--- src/rtl/wb_pkg.sv ---
// Shared widths, lane indexing and lane record type for the Mem/WB register file.
// The lane lookup helper encodes the fixed write-back priority LS > M > A1 > A0.
package wb_pkg;

    localparam int DW    = 16;
    localparam int LSW   = 8;
    localparam int TW    = 5;
    localparam int NREG  = 2 ** TW;
    localparam int NLANE = 4;
    localparam int NRP   = 4;

    // Enum order is the priority order: a later lane overrides an earlier one.
    typedef enum logic [1:0] {LANE_A0, LANE_A1, LANE_M, LANE_LS} lane_e;

    typedef struct packed {
        logic [TW-1:0] tag;
        logic [DW-1:0] data;
    } wb_lane_t;

    typedef wb_lane_t [NLANE-1:0] wb_lanes_t;

    // Returns {hit, data} for the highest-priority lane targeting a nonzero addr.
    function automatic logic [DW:0] lane_lookup(input wb_lanes_t lanes,
                                                input logic [TW-1:0] addr);
        logic [DW:0] res;
        res = '0;
        for (int l = 0; l < NLANE; l++) begin
            if (addr != '0 && lanes[l].tag == addr) res = {1'b1, lanes[l].data};
        end
        return res;
    endfunction

endpackage

--- src/rtl/wb_regfile_sb_if.sv ---
// Bus bundle between the Mem/WB stage, issue/decode and the register file.
// master = pipeline side driving lanes/issue/read addresses; slave = register file.
interface wb_regfile_sb_if;
    import wb_pkg::*;

    logic                  wb_en;
    logic [DW-1:0]         a0_wr, a1_wr, m_wr;
    logic [LSW-1:0]        ls_wr;
    logic [TW-1:0]         a0_tag, a1_tag, m_tag, ls_tag;
    logic                  iss_en;
    logic [TW-1:0]         iss_tag;
    logic [TW-1:0]         rd_addr0, rd_addr1, rd_addr2, rd_addr3;
    logic [DW-1:0]         rd_data0, rd_data1, rd_data2, rd_data3;
    logic                  rd_busy0, rd_busy1, rd_busy2, rd_busy3;
    logic                  hazard;
    logic [TW:0]           busy_cnt;

    modport master (
        output wb_en, a0_wr, a1_wr, m_wr, ls_wr, a0_tag, a1_tag, m_tag, ls_tag,
               iss_en, iss_tag, rd_addr0, rd_addr1, rd_addr2, rd_addr3,
        input  rd_data0, rd_data1, rd_data2, rd_data3,
               rd_busy0, rd_busy1, rd_busy2, rd_busy3, hazard, busy_cnt
    );

    modport slave (
        input  wb_en, a0_wr, a1_wr, m_wr, ls_wr, a0_tag, a1_tag, m_tag, ls_tag,
               iss_en, iss_tag, rd_addr0, rd_addr1, rd_addr2, rd_addr3,
        output rd_data0, rd_data1, rd_data2, rd_data3,
               rd_busy0, rd_busy1, rd_busy2, rd_busy3, hazard, busy_cnt
    );

endinterface

--- src/rtl/wb_scoreboard.sv ---
// Busy-bit scoreboard: issue sets a destination pending, write-back clears it.
// Set beats clear on the same register because the issuing producer is younger.
module wb_scoreboard
    import wb_pkg::*;
(
    input  logic                      clk,
    input  logic                      rst_n,
    input  logic                      i_wb_en,
    input  logic [NLANE-1:0][TW-1:0]  i_wb_tag,
    input  logic                      i_iss_en,
    input  logic [TW-1:0]             i_iss_tag,
    input  logic [NRP-1:0][TW-1:0]    i_rd_addr,
    output logic [NRP-1:0]            o_rd_busy,
    output logic [TW:0]               o_busy_cnt
);

    logic [NREG-1:0] r_busy;
    logic [NREG-1:0] w_clr;
    logic [NREG-1:0] w_set;
    logic [NREG-1:0] w_busy_nxt;
    logic [TW:0]     r_busy_cnt;

    // NOTE: every always_comb output gets a default first so no latch is inferred.
    always_comb begin
        w_clr = '0;
        w_set = '0;
        if (i_wb_en) begin
            for (int l = 0; l < NLANE; l++) w_clr[i_wb_tag[l]] = 1'b1;
        end
        if (i_iss_en && i_iss_tag != '0) w_set[i_iss_tag] = 1'b1;
        w_busy_nxt = (r_busy & ~w_clr) | w_set;
    end

    always_comb begin
        o_rd_busy = '0;
        for (int p = 0; p < NRP; p++) begin
            o_rd_busy[p] = r_busy[i_rd_addr[p]] & ~w_clr[i_rd_addr[p]];
        end
    end

    // NOTE: state registers use non-blocking assignments so every flop samples pre-edge values.
    always_ff @(posedge clk or negedge rst_n) begin
        if (!rst_n) begin
            r_busy     <= '0;
            r_busy_cnt <= '0;
        end else begin
            r_busy     <= w_busy_nxt;
            r_busy_cnt <= (TW+1)'($countones(w_busy_nxt));
        end
    end

    assign o_busy_cnt = r_busy_cnt;

endmodule

--- src/rtl/wb_regfile_sb.sv ---
// Write-back register file: four tagged lanes with fixed priority, four bypassed
// combinational read ports, and per-port busy flags from the scoreboard.
module wb_regfile_sb
    import wb_pkg::*;
(
    input  logic            clk,
    input  logic            rst_n,
    wb_regfile_sb_if.slave  bus
);

    wb_lanes_t                   w_lane;
    logic [NLANE-1:0][TW-1:0]    w_lane_tag;
    logic [NRP-1:0][TW-1:0]      w_rd_addr;
    logic [DW-1:0]               w_rd_data [NRP];
    logic [NRP-1:0]              w_rd_busy;
    logic [NREG-1:0]             w_wr_en;
    logic [DW-1:0]               w_wr_data [NREG];
    logic [DW-1:0]               r_regs    [NREG];

    always_comb begin
        w_lane[LANE_A0] = '{tag: bus.a0_tag, data: bus.a0_wr};
        w_lane[LANE_A1] = '{tag: bus.a1_tag, data: bus.a1_wr};
        w_lane[LANE_M]  = '{tag: bus.m_tag,  data: bus.m_wr};
        w_lane[LANE_LS] = '{tag: bus.ls_tag, data: DW'(bus.ls_wr)};
        for (int l = 0; l < NLANE; l++) w_lane_tag[l] = w_lane[l].tag;
    end

    assign w_rd_addr = {bus.rd_addr3, bus.rd_addr2, bus.rd_addr1, bus.rd_addr0};

    always_comb begin
        for (int r = 0; r < NREG; r++) begin
            {w_wr_en[r], w_wr_data[r]} = bus.wb_en ? lane_lookup(w_lane, TW'(r)) : '0;
        end
    end

    // NOTE: the array is reset because cleared contents are architecturally visible after reset.
    always_ff @(posedge clk or negedge rst_n) begin
        if (!rst_n) begin
            for (int r = 0; r < NREG; r++) r_regs[r] <= '0;
        end else begin
            for (int r = 0; r < NREG; r++) begin
                if (w_wr_en[r]) r_regs[r] <= w_wr_data[r];
            end
        end
    end

    always_comb begin
        logic [DW:0] w_hit;
        for (int p = 0; p < NRP; p++) begin
            w_hit = bus.wb_en ? lane_lookup(w_lane, w_rd_addr[p]) : '0;
            if (w_hit[DW])                 w_rd_data[p] = w_hit[DW-1:0];
            else if (w_rd_addr[p] == '0)   w_rd_data[p] = '0;
            else                           w_rd_data[p] = r_regs[w_rd_addr[p]];
        end
    end

    wb_scoreboard u_scoreboard (
        .clk        (clk),
        .rst_n      (rst_n),
        .i_wb_en    (bus.wb_en),
        .i_wb_tag   (w_lane_tag),
        .i_iss_en   (bus.iss_en),
        .i_iss_tag  (bus.iss_tag),
        .i_rd_addr  (w_rd_addr),
        .o_rd_busy  (w_rd_busy),
        .o_busy_cnt (bus.busy_cnt)
    );

    assign bus.rd_data0 = w_rd_data[0];
    assign bus.rd_data1 = w_rd_data[1];
    assign bus.rd_data2 = w_rd_data[2];
    assign bus.rd_data3 = w_rd_data[3];
    assign bus.rd_busy0 = w_rd_busy[0];
    assign bus.rd_busy1 = w_rd_busy[1];
    assign bus.rd_busy2 = w_rd_busy[2];
    assign bus.rd_busy3 = w_rd_busy[3];
    assign bus.hazard   = |w_rd_busy;

endmodule

--- src/flat_wrapper.sv ---
// flat-port wrapper written by rule: the top's interface ports become plain ports
module wb_regfile_sb_flat import wb_pkg::*;
  (clk, rst_n, bus_wb_en, bus_a0_wr, bus_a1_wr, bus_m_wr, bus_ls_wr, bus_a0_tag, bus_a1_tag, bus_m_tag, bus_ls_tag, bus_iss_en, bus_iss_tag, bus_rd_addr0, bus_rd_addr1, bus_rd_addr2, bus_rd_addr3, bus_rd_data0, bus_rd_data1, bus_rd_data2, bus_rd_data3, bus_rd_busy0, bus_rd_busy1, bus_rd_busy2, bus_rd_busy3, bus_hazard, bus_busy_cnt);
  wb_regfile_sb_if bus_i ();
  input  logic clk;
  input  logic rst_n;
  input wire logic [$bits(bus_i.wb_en)-1:0] bus_wb_en;
  input wire logic [$bits(bus_i.a0_wr)-1:0] bus_a0_wr;
  input wire logic [$bits(bus_i.a1_wr)-1:0] bus_a1_wr;
  input wire logic [$bits(bus_i.m_wr)-1:0] bus_m_wr;
  input wire logic [$bits(bus_i.ls_wr)-1:0] bus_ls_wr;
  input wire logic [$bits(bus_i.a0_tag)-1:0] bus_a0_tag;
  input wire logic [$bits(bus_i.a1_tag)-1:0] bus_a1_tag;
  input wire logic [$bits(bus_i.m_tag)-1:0] bus_m_tag;
  input wire logic [$bits(bus_i.ls_tag)-1:0] bus_ls_tag;
  input wire logic [$bits(bus_i.iss_en)-1:0] bus_iss_en;
  input wire logic [$bits(bus_i.iss_tag)-1:0] bus_iss_tag;
  input wire logic [$bits(bus_i.rd_addr0)-1:0] bus_rd_addr0;
  input wire logic [$bits(bus_i.rd_addr1)-1:0] bus_rd_addr1;
  input wire logic [$bits(bus_i.rd_addr2)-1:0] bus_rd_addr2;
  input wire logic [$bits(bus_i.rd_addr3)-1:0] bus_rd_addr3;
  output wire logic [$bits(bus_i.rd_data0)-1:0] bus_rd_data0;
  output wire logic [$bits(bus_i.rd_data1)-1:0] bus_rd_data1;
  output wire logic [$bits(bus_i.rd_data2)-1:0] bus_rd_data2;
  output wire logic [$bits(bus_i.rd_data3)-1:0] bus_rd_data3;
  output wire logic [$bits(bus_i.rd_busy0)-1:0] bus_rd_busy0;
  output wire logic [$bits(bus_i.rd_busy1)-1:0] bus_rd_busy1;
  output wire logic [$bits(bus_i.rd_busy2)-1:0] bus_rd_busy2;
  output wire logic [$bits(bus_i.rd_busy3)-1:0] bus_rd_busy3;
  output wire logic [$bits(bus_i.hazard)-1:0] bus_hazard;
  output wire logic [$bits(bus_i.busy_cnt)-1:0] bus_busy_cnt;
  assign bus_i.wb_en = bus_wb_en;
  assign bus_i.a0_wr = bus_a0_wr;
  assign bus_i.a1_wr = bus_a1_wr;
  assign bus_i.m_wr = bus_m_wr;
  assign bus_i.ls_wr = bus_ls_wr;
  assign bus_i.a0_tag = bus_a0_tag;
  assign bus_i.a1_tag = bus_a1_tag;
  assign bus_i.m_tag = bus_m_tag;
  assign bus_i.ls_tag = bus_ls_tag;
  assign bus_i.iss_en = bus_iss_en;
  assign bus_i.iss_tag = bus_iss_tag;
  assign bus_i.rd_addr0 = bus_rd_addr0;
  assign bus_i.rd_addr1 = bus_rd_addr1;
  assign bus_i.rd_addr2 = bus_rd_addr2;
  assign bus_i.rd_addr3 = bus_rd_addr3;
  assign bus_rd_data0 = bus_i.rd_data0;
  assign bus_rd_data1 = bus_i.rd_data1;
  assign bus_rd_data2 = bus_i.rd_data2;
  assign bus_rd_data3 = bus_i.rd_data3;
  assign bus_rd_busy0 = bus_i.rd_busy0;
  assign bus_rd_busy1 = bus_i.rd_busy1;
  assign bus_rd_busy2 = bus_i.rd_busy2;
  assign bus_rd_busy3 = bus_i.rd_busy3;
  assign bus_hazard = bus_i.hazard;
  assign bus_busy_cnt = bus_i.busy_cnt;
  wb_regfile_sb u_core (.clk(clk), .rst_n(rst_n), .bus(bus_i));
endmodule
--- config.mk ---
export PLATFORM = ihp-sg13g2
export DESIGN_NAME = wb_regfile_sb_flat
export DESIGN_NICKNAME = d
export VERILOG_FILES = /design/src/rtl/wb_pkg.sv /design/src/rtl/wb_regfile_sb_if.sv /design/src/rtl/wb_scoreboard.sv /design/src/rtl/wb_regfile_sb.sv /design/src/flat_wrapper.sv
export SDC_FILE = /design/constraint.sdc
export NUM_CORES = 2
export LEC_CHECK = 0
export ABC_CLOCK_PERIOD_IN_PS = 3680
export BUFFER_PORTS_ARGS = -buffer_cell sg13g2_buf_2
export CAP_MARGIN = 20
export CORE_MARGIN = 30
export CORE_UTILIZATION = 30
export CTS_CLUSTER_SIZE = 6
export DETAILED_ROUTE_END_ITERATION = 8
export PLACE_DENSITY_LB_ADDON = 0.3
export SLEW_MARGIN = 15
export SYNTH_ARGS = -nofsm -noshare
export SYNTH_HDL_FRONTEND = slang
export SYNTH_SLANG_ARGS = --single-unit
export TNS_END_PERCENT = 20
--- constraint.sdc ---
create_clock -name clk -period 3.68 [get_ports clk]
set_input_delay 0.552 -clock clk [delete_from_list [all_inputs] [get_ports clk]]
set_output_delay 0.552 -clock clk [all_outputs]
set_load 0.05 [all_outputs]
-- Word-level counts from Yosys, hierarchy flattened
Cells that the tools add are included.
- multiplexer cells: 223
- reductions and logical operators: 32
- magnitude comparators: 18
- bitwise logic cells: 18
- eq/ne operators: 140
- add/sub/neg operators: 31
- operators by type and width (cell ; count):
    $mux 17 ; 175
    $bmux 16 s5 ; 4
    $eq 5x5->1 const B ; 64
    $mux 16 ; 16
    $eq 5x4->1 const B ; 32
    $or 32x32->32 ; 4
    $eq 5x3->1 const B ; 16
    $eq 5x5->1 ; 16
    $mux 32 ; 2
    $lt 5x6->1 const B ; 9
    $bmux 1 s5 ; 8
    $eq 5x2->1 const B ; 8
    $add 1x1->2 ; 16
    $and 32x32->32 ; 1
    $not 32->32 ; 1
    $demux 1 s5 ; 5
    $ge 5x1->1 const B ; 5
    $reduce_bool 5->1 ; 5
    $add 2x2->3 ; 8
    $ge 6x6->1 const B ; 4
    $not 5->6 ; 4
    $logic_and 1x1->1 ; 22
    $eq 5x1->1 const B ; 4
    $logic_not 5->1 ; 4
    7 further kinds ; 29
- output and inout bits: 75
- register bits after elaboration: 534
- input bits: 105
- word-level logic and storage cells: 495

-- Logic depth before layout (Yosys ltp)
- word-level depth: 16
- gate-level depth with buffers: 28

-- By module
A second synthesis with hierarchy kept.
- cells, all modules: 7639
- area total of the unflattened synthesis: 113699.8 um2
- by module, submodules not included (module ; seq. area each (um2) ; cells an instance ; area an instance (um2) ; instances):
    wb_regfile_sb ; 24298.4 ; 6741 ; 101629.9 ; 1
    wb_scoreboard ; 1861.6 ; 898 ; 12069.9 ; 1

-- Least setup slack after synthesis
Ideal clock, no wire load.
- kind: input-to-reg
- from: in bus_a1_tag[1]
- to: reg u_core.u_scoreboard.r_busy_cnt[4], in the netlist u_core.u_scoreboard.o_busy_cnt[4]
- data required time: 3563 ps
- path buffers: 7
- cell stages on the path: 24
- arrival: 3235 ps
- slack: 329 ps
- cells stage by stage: buf_8 buf_16 nand3b_1 buf_4 nor2_2 buf_8 or4_1 o21ai_1 buf_4 xnor2_1 xor2_1 mux2_1 and4_1 nor4_2 xnor2_1 a221oi_1 buf_4 or3_1 buf_8 and3_2 nor4_2 nor4_2 o21ai_1 and2_1
- cells in the longest elaborated chain, start to end: 16
- elaborated cells on any way between the ends: 43
- RTL lines (what ; RTL line ; text):
    start, declared ; flat_wrapper.sv:13 ; input wire logic [$bits(bus_i.a1_tag)-1:0] bus_a1_tag;
    $lt 5x6->1 (not written as such) or $ge 5x1->1 (tied branches) ; wb_scoreboard.sv:28 ; for (int l = 0; l < NLANE; l++) w_clr[i_wb_tag[l]] = 1'b1;
    $logic_and 1x1->1 (not written as such) ; wb_scoreboard.sv:28 ;
    $mux 1 (not written as such) ; wb_scoreboard.sv:28 ;
    $demux 1 s5 * ; wb_scoreboard.sv:28 ;
    $or 32x32->32 (no line) * (3 in series) ; -- ;
    $mux 32 * ; wb_scoreboard.sv:27 ; if (i_wb_en) begin
    $not 32->32 * ; wb_scoreboard.sv:31 ; w_busy_nxt = (r_busy & ~w_clr) | w_set;
    $and 32x32->32 * ; wb_scoreboard.sv:31 ;
    $or 32x32->32 * ; wb_scoreboard.sv:31 ;
    via u_core.u_scoreboard.w_busy_nxt[13] ; wb_scoreboard.sv:20 ; logic [NREG-1:0] w_busy_nxt;
    $add 1x1->2 (not written as such) * ; wb_scoreboard.sv:48 ; r_busy_cnt <= (TW+1)'($countones(w_busy_nxt));
    $add 2x2->3 (not written as such) * ; wb_scoreboard.sv:48 ;
    $add 3x3->4 (not written as such) * ; wb_scoreboard.sv:48 ;
    $add 4x4->5 (not written as such) * ; wb_scoreboard.sv:48 ;
    $add 5x5->6 (not written as such) * ; wb_scoreboard.sv:48 ;
    end signal, assigned ; wb_scoreboard.sv:48 ;
    end, declared ; wb_scoreboard.sv:21 ; logic [TW:0] r_busy_cnt;
The timed path passes the listed nets; every way through them passes the cells marked *.
A chain may end at the register's enable or synchronous reset.

-- Final worst setup path
- from: in bus_a0_tag[2]
- to: reg u_core.u_scoreboard.r_busy_cnt[4], in the netlist u_core.u_scoreboard.o_busy_cnt[4]
- cells in the longest elaborated chain, start to end: 16
- elaborated cells on any way between the ends: 43
- RTL lines (what ; RTL line ; text):
    start, declared ; flat_wrapper.sv:12 ; input wire logic [$bits(bus_i.a0_tag)-1:0] bus_a0_tag;
    $lt 5x6->1 (not written as such) or $ge 5x1->1 (tied branches) ; wb_scoreboard.sv:28 ;
    $logic_and 1x1->1 (not written as such) ; wb_scoreboard.sv:28 ;
    $mux 1 (not written as such) ; wb_scoreboard.sv:28 ;
    $demux 1 s5 * ; wb_scoreboard.sv:28 ;
    $or 32x32->32 (no line) * (3 in series) ; -- ;
    $mux 32 * ; wb_scoreboard.sv:27 ;
    $not 32->32 * ; wb_scoreboard.sv:31 ;
    $and 32x32->32 * ; wb_scoreboard.sv:31 ;
    $or 32x32->32 * ; wb_scoreboard.sv:31 ;
    $add 1x1->2 (not written as such) ; wb_scoreboard.sv:48 ;
    $add 2x2->3 (not written as such) ; wb_scoreboard.sv:48 ;
    $add 3x3->4 (not written as such) ; wb_scoreboard.sv:48 ;
    $add 4x4->5 (not written as such) ; wb_scoreboard.sv:48 ;
    $add 5x5->6 (not written as such) * ; wb_scoreboard.sv:48 ;
Every way passes the cells marked *; elsewhere a longest branch is shown, timed or not.

==> flow_summary.yaml <==
placement:
  hpwlAfterDp_um: 354900
  numPortBuffers: 179
  gp_congestion: 0.6685
global_routing:
  grt_antenna_before_repair: 6
  grt_max_degree: 17
  grt.overflow.total: 0
  grtUsageTotal: 0.1219
  first_global_vias: 60450
  grt_pass1_wl_um: 572300
hold_path:
  hp-class: "reg -> reg"
clock_tree:
  clk_root_buffer_cell: "buf_16"
  cts_hold_buf: 0
  cts.htree.levels: 4
  cts.sinks: 534
  clk_path_buf_depth: 3
  insertion_delay_ps: 390
  tritoncts: "done"
  cts.clk_slew.worst_paths_ps: 30
  cts_inserted_buffers: 106
route:
  wl_per_cell_um: 56.02
  vias: 63480
  metal4_length_um: 46440
  wirelength_metal2_um: 167500
  antenna_left: 0
  wl_metal3_um: 203100
  first_pass_iters: 5
  viasPerCell: 8.335
  drc: 0
  routed_wl_um: 426700
  drt_iter0_markers: 6495
cells_and_area:
  utilization: 0.3147
  syn_to_final_growth_pct: 4.465
  nNetsFinal: 7711
  drive_above_1_share: 0.06753
  num-fill-cells: 23460
timing:
  setup_viol: 0
  period_minus_slack_ps: 3578
  final-hold-violation-count: 0
  fin_skew_ps: 10.45
  drv_fanout: 1
  relSlewSlack: 0.5887
  clock.fmax_mhz: 279.5
  drv_slew: 0
  finalCritPeriodShare: 0.9724
  hold_ws_ps: 325.8
  worstMarginPinSlew_ps: 1031
  rsz0062_at_grt: "false"
floorplan:
  dieArea_um2: 429700
  coreArea_um2: 353200
  start_util: 0.3012
  io_pins: 180
  num_rows: 157
  tap-cell-count: 0
  die_h_um: 655.5
  die_w_um: 655.5
critical_path:
  cp-start-kind: "primary input"
  crit_arrival_ps: 3840
  crit_type: "in -> reg"
  path_max_fanout: 7
  slowest_stage: "o21ai_1"
  crit_path_max_incr_delay_ps: 270
  endpoint_kind: "register"
  cp_cell_sequence: "buf_2 -> buf_1 -> nand3b_1 -> nor2_1 -> nor4_1 -> buf_1 -> o21ai_1 -> nand2_1 -> a221oi_1 -> xnor2_1 -> buf_1 -> nand2_1 -> a221oi_1 -> a221oi_1 -> buf_2 -> xor2_1 -> and3_2 -> nor4_2 -> nor4_2 -> o21ai_1 -> and2_1"
  required_ps: 3940
power_and_ir_drop:
  cellLeakagePower_nw: 15630
  switching_share: 0.2793
  p_total_mw: 21.40
  power_switching_mw: 5.978
  p_clk_frac: 0.316
  seqPwrFrac: 0.425
  intPower_mw: 15.41
  combPwrFrac: 0.259
  powerDensity_nw_per_um2: 192.5
  ir_drop_mv: 8.148
synth:
  synth_warnings: 1
  syn_inst: 7418
  synth-seq-area-share: 0.2459
  ys_types: 43
  syn_area_um2: 106400
  ys_ff_latch: 534
  synth_area_per_cell_um2: 14.34
  synth_nets: 7523
flow_run:
  cap_violations: 0
outcome:
  outcome: "finished, violations left"
  violations: "max-fanout violations"
-- state kept, by name (all words and copies together), names as in the netlist --
signal	cells
u_core.u_scoreboard.o_busy_cnt	6
u_core.r_regs	496
u_core.u_scoreboard.r_busy	32
-- through the flow --
stage	area (um^2)	instances	setup TNS [ps]	worst slack, ps
global route	111100	7611	0	8.292
global placement	106000	7496	-627.4	-256.0
detailed placement	106000	7496	-875.2	-330.8
floorplan	106400	7418	0	328.7
CTS	111100	7609	0	51.90
finish	111100	7617	0	101.7
-- cells in the mapped netlist, drive strengths merged --
| library cell | number | area, um^2 |
|---|---|---|
| and4 | 7 | 101.6 |
| nand2b | 71 | 665.9 |
| a21oi | 543 | 4964 |
| nor3 | 432 | 4006 |
| buf | 1657 | 14090 |
| nor2b | 123 | 1119 |
| inv | 249 | 1368 |
| nor4 | 31 | 468.1 |
| xnor2 | 70 | 1016 |
| and3 | 22 | 279.4 |
| dfrbpq | 534 | 26160 |
| a221oi | 265 | 3847 |
| and2 | 64 | 582.4 |
| a22oi | 586 | 6357 |
| or3 | 12 | 152.4 |
| or2 | 39 | 353.8 |
| a21o | 31 | 395.5 |
| nand3b | 20 | 254.0 |
| nor2 | 439 | 3204 |
| mux4 | 554 | 21110 |
| nand4 | 29 | 315.7 |
| xor2 | 47 | 682.2 |
| or4 | 18 | 261.3 |
| nand2 | 683 | 4964 |
| nand3 | 44 | 399.2 |
| o21ai | 676 | 6133 |
| mux2 | 172 | 3121 |
-- layout by cell type (no fill, tap or decap), types with 12 or more instances in the layout --
| master | n |
|---|---|
| a21o_1 | 30 |
| a21oi_1 | 536 |
| a221oi_1 | 265 |
| a22oi_1 | 586 |
| and2_1 | 63 |
| and3_1 | 21 |
| buf_1 | 1387 |
| buf_16 | 113 |
| buf_2 | 299 |
| buf_4 | 34 |
| buf_8 | 17 |
| dfrbpq_1 | 534 |
| inv_1 | 245 |
| mux2_1 | 172 |
| mux4_1 | 554 |
| nand2_1 | 681 |
| nand2b_1 | 67 |
| nand3_1 | 44 |
| nand3b_1 | 20 |
| nand4_1 | 29 |
| nor2_1 | 434 |
| nor2b_1 | 122 |
| nor3_1 | 419 |
| nor3_2 | 13 |
| nor4_1 | 19 |
| nor4_2 | 12 |
| o21ai_1 | 676 |
| or2_1 | 39 |
| or3_1 | 12 |
| or4_1 | 18 |
| xnor2_1 | 70 |
| xor2_1 | 47 |
-- what timing repair did --
item	CTS	global route
endpoints found under the hold margin	0	0
endpoints found under the setup margin	0	12
setup buffers	0	2
gates resized for setup	0	3
-- critical path: cells and delay by family --
kind	cells	cell delay (ps)
compound gates	5	860
buf+inv	5	660
xor+xnor	2	400
simple gates	9	1370
-- routing by layer --
layer	GRT usage	part of all wire
Metal3	0.2129	0.48
Metal2	0.2479	0.39
Metal4	0.02246	0.11
Metal5	0.008100	0.023
-- final cells by class --
class	count	area, um^2	area share
Multi-Input combinational cell	4978	64780	0.5829
Sequential cell	534	26160	0.2354
Timing Repair Buffer	1737	13670	0.1230
Clock buffer	113	5126	0.04612
Inverter	249	1370	0.01233
Antenna cell	6	32.66	0.0002938
-- path summary, 6_finish.rpt --
kind,startpoint,to,slack (ps),depth (start not counted)
max,bus_a0_tag[2],u_core.u_scoreboard.o_busy_cnt[4],100,21
min,u_core.r_regs[106],u_core.r_regs[106],330,2
max reg2reg,u_core.u_scoreboard.r_busy[1],u_core.u_scoreboard.o_busy_cnt[4],800,19
min reg2reg,u_core.r_regs[106],u_core.r_regs[106],330,2
max in group asynchronous,rst_n,u_core.r_regs[176],1950,5
min in group asynchronous,rst_n,u_core.r_regs[295],680,2
-- power by group through the flow --
| stage | logic (mW) | clock network, mW | registers (mW) |
|---|---|---|---|
| after floorplan | 4.18 | 0 | 8.75 |
| after global placement | 5.39 | 0 | 9.11 |
| after global routing | 5.84 | 6.95 | 9.12 |
| final | 5.55 | 6.76 | 9.09 |
| after CTS | 5.44 | 6.69 | 9.06 |
| after detailed placement | 5.40 | 0 | 9.12 |
-- logic make-up (layout without fill, tap and decap cells) --
kind of cell,after synthesis,in the layout,share of synthesized area
AOI/OAI and AO/OA,2101,2101,0.2040
xor gates and xnor gates,117,117,0.01597
buffers and inverters,1906,2099,0.1453
DFF,534,534,0.2459
muxes,726,726,0.2278
other,0,6,0
and+or+nand+nor,2034,2034,0.1610
Note: power is estimated with default switching activity, not from simulation.
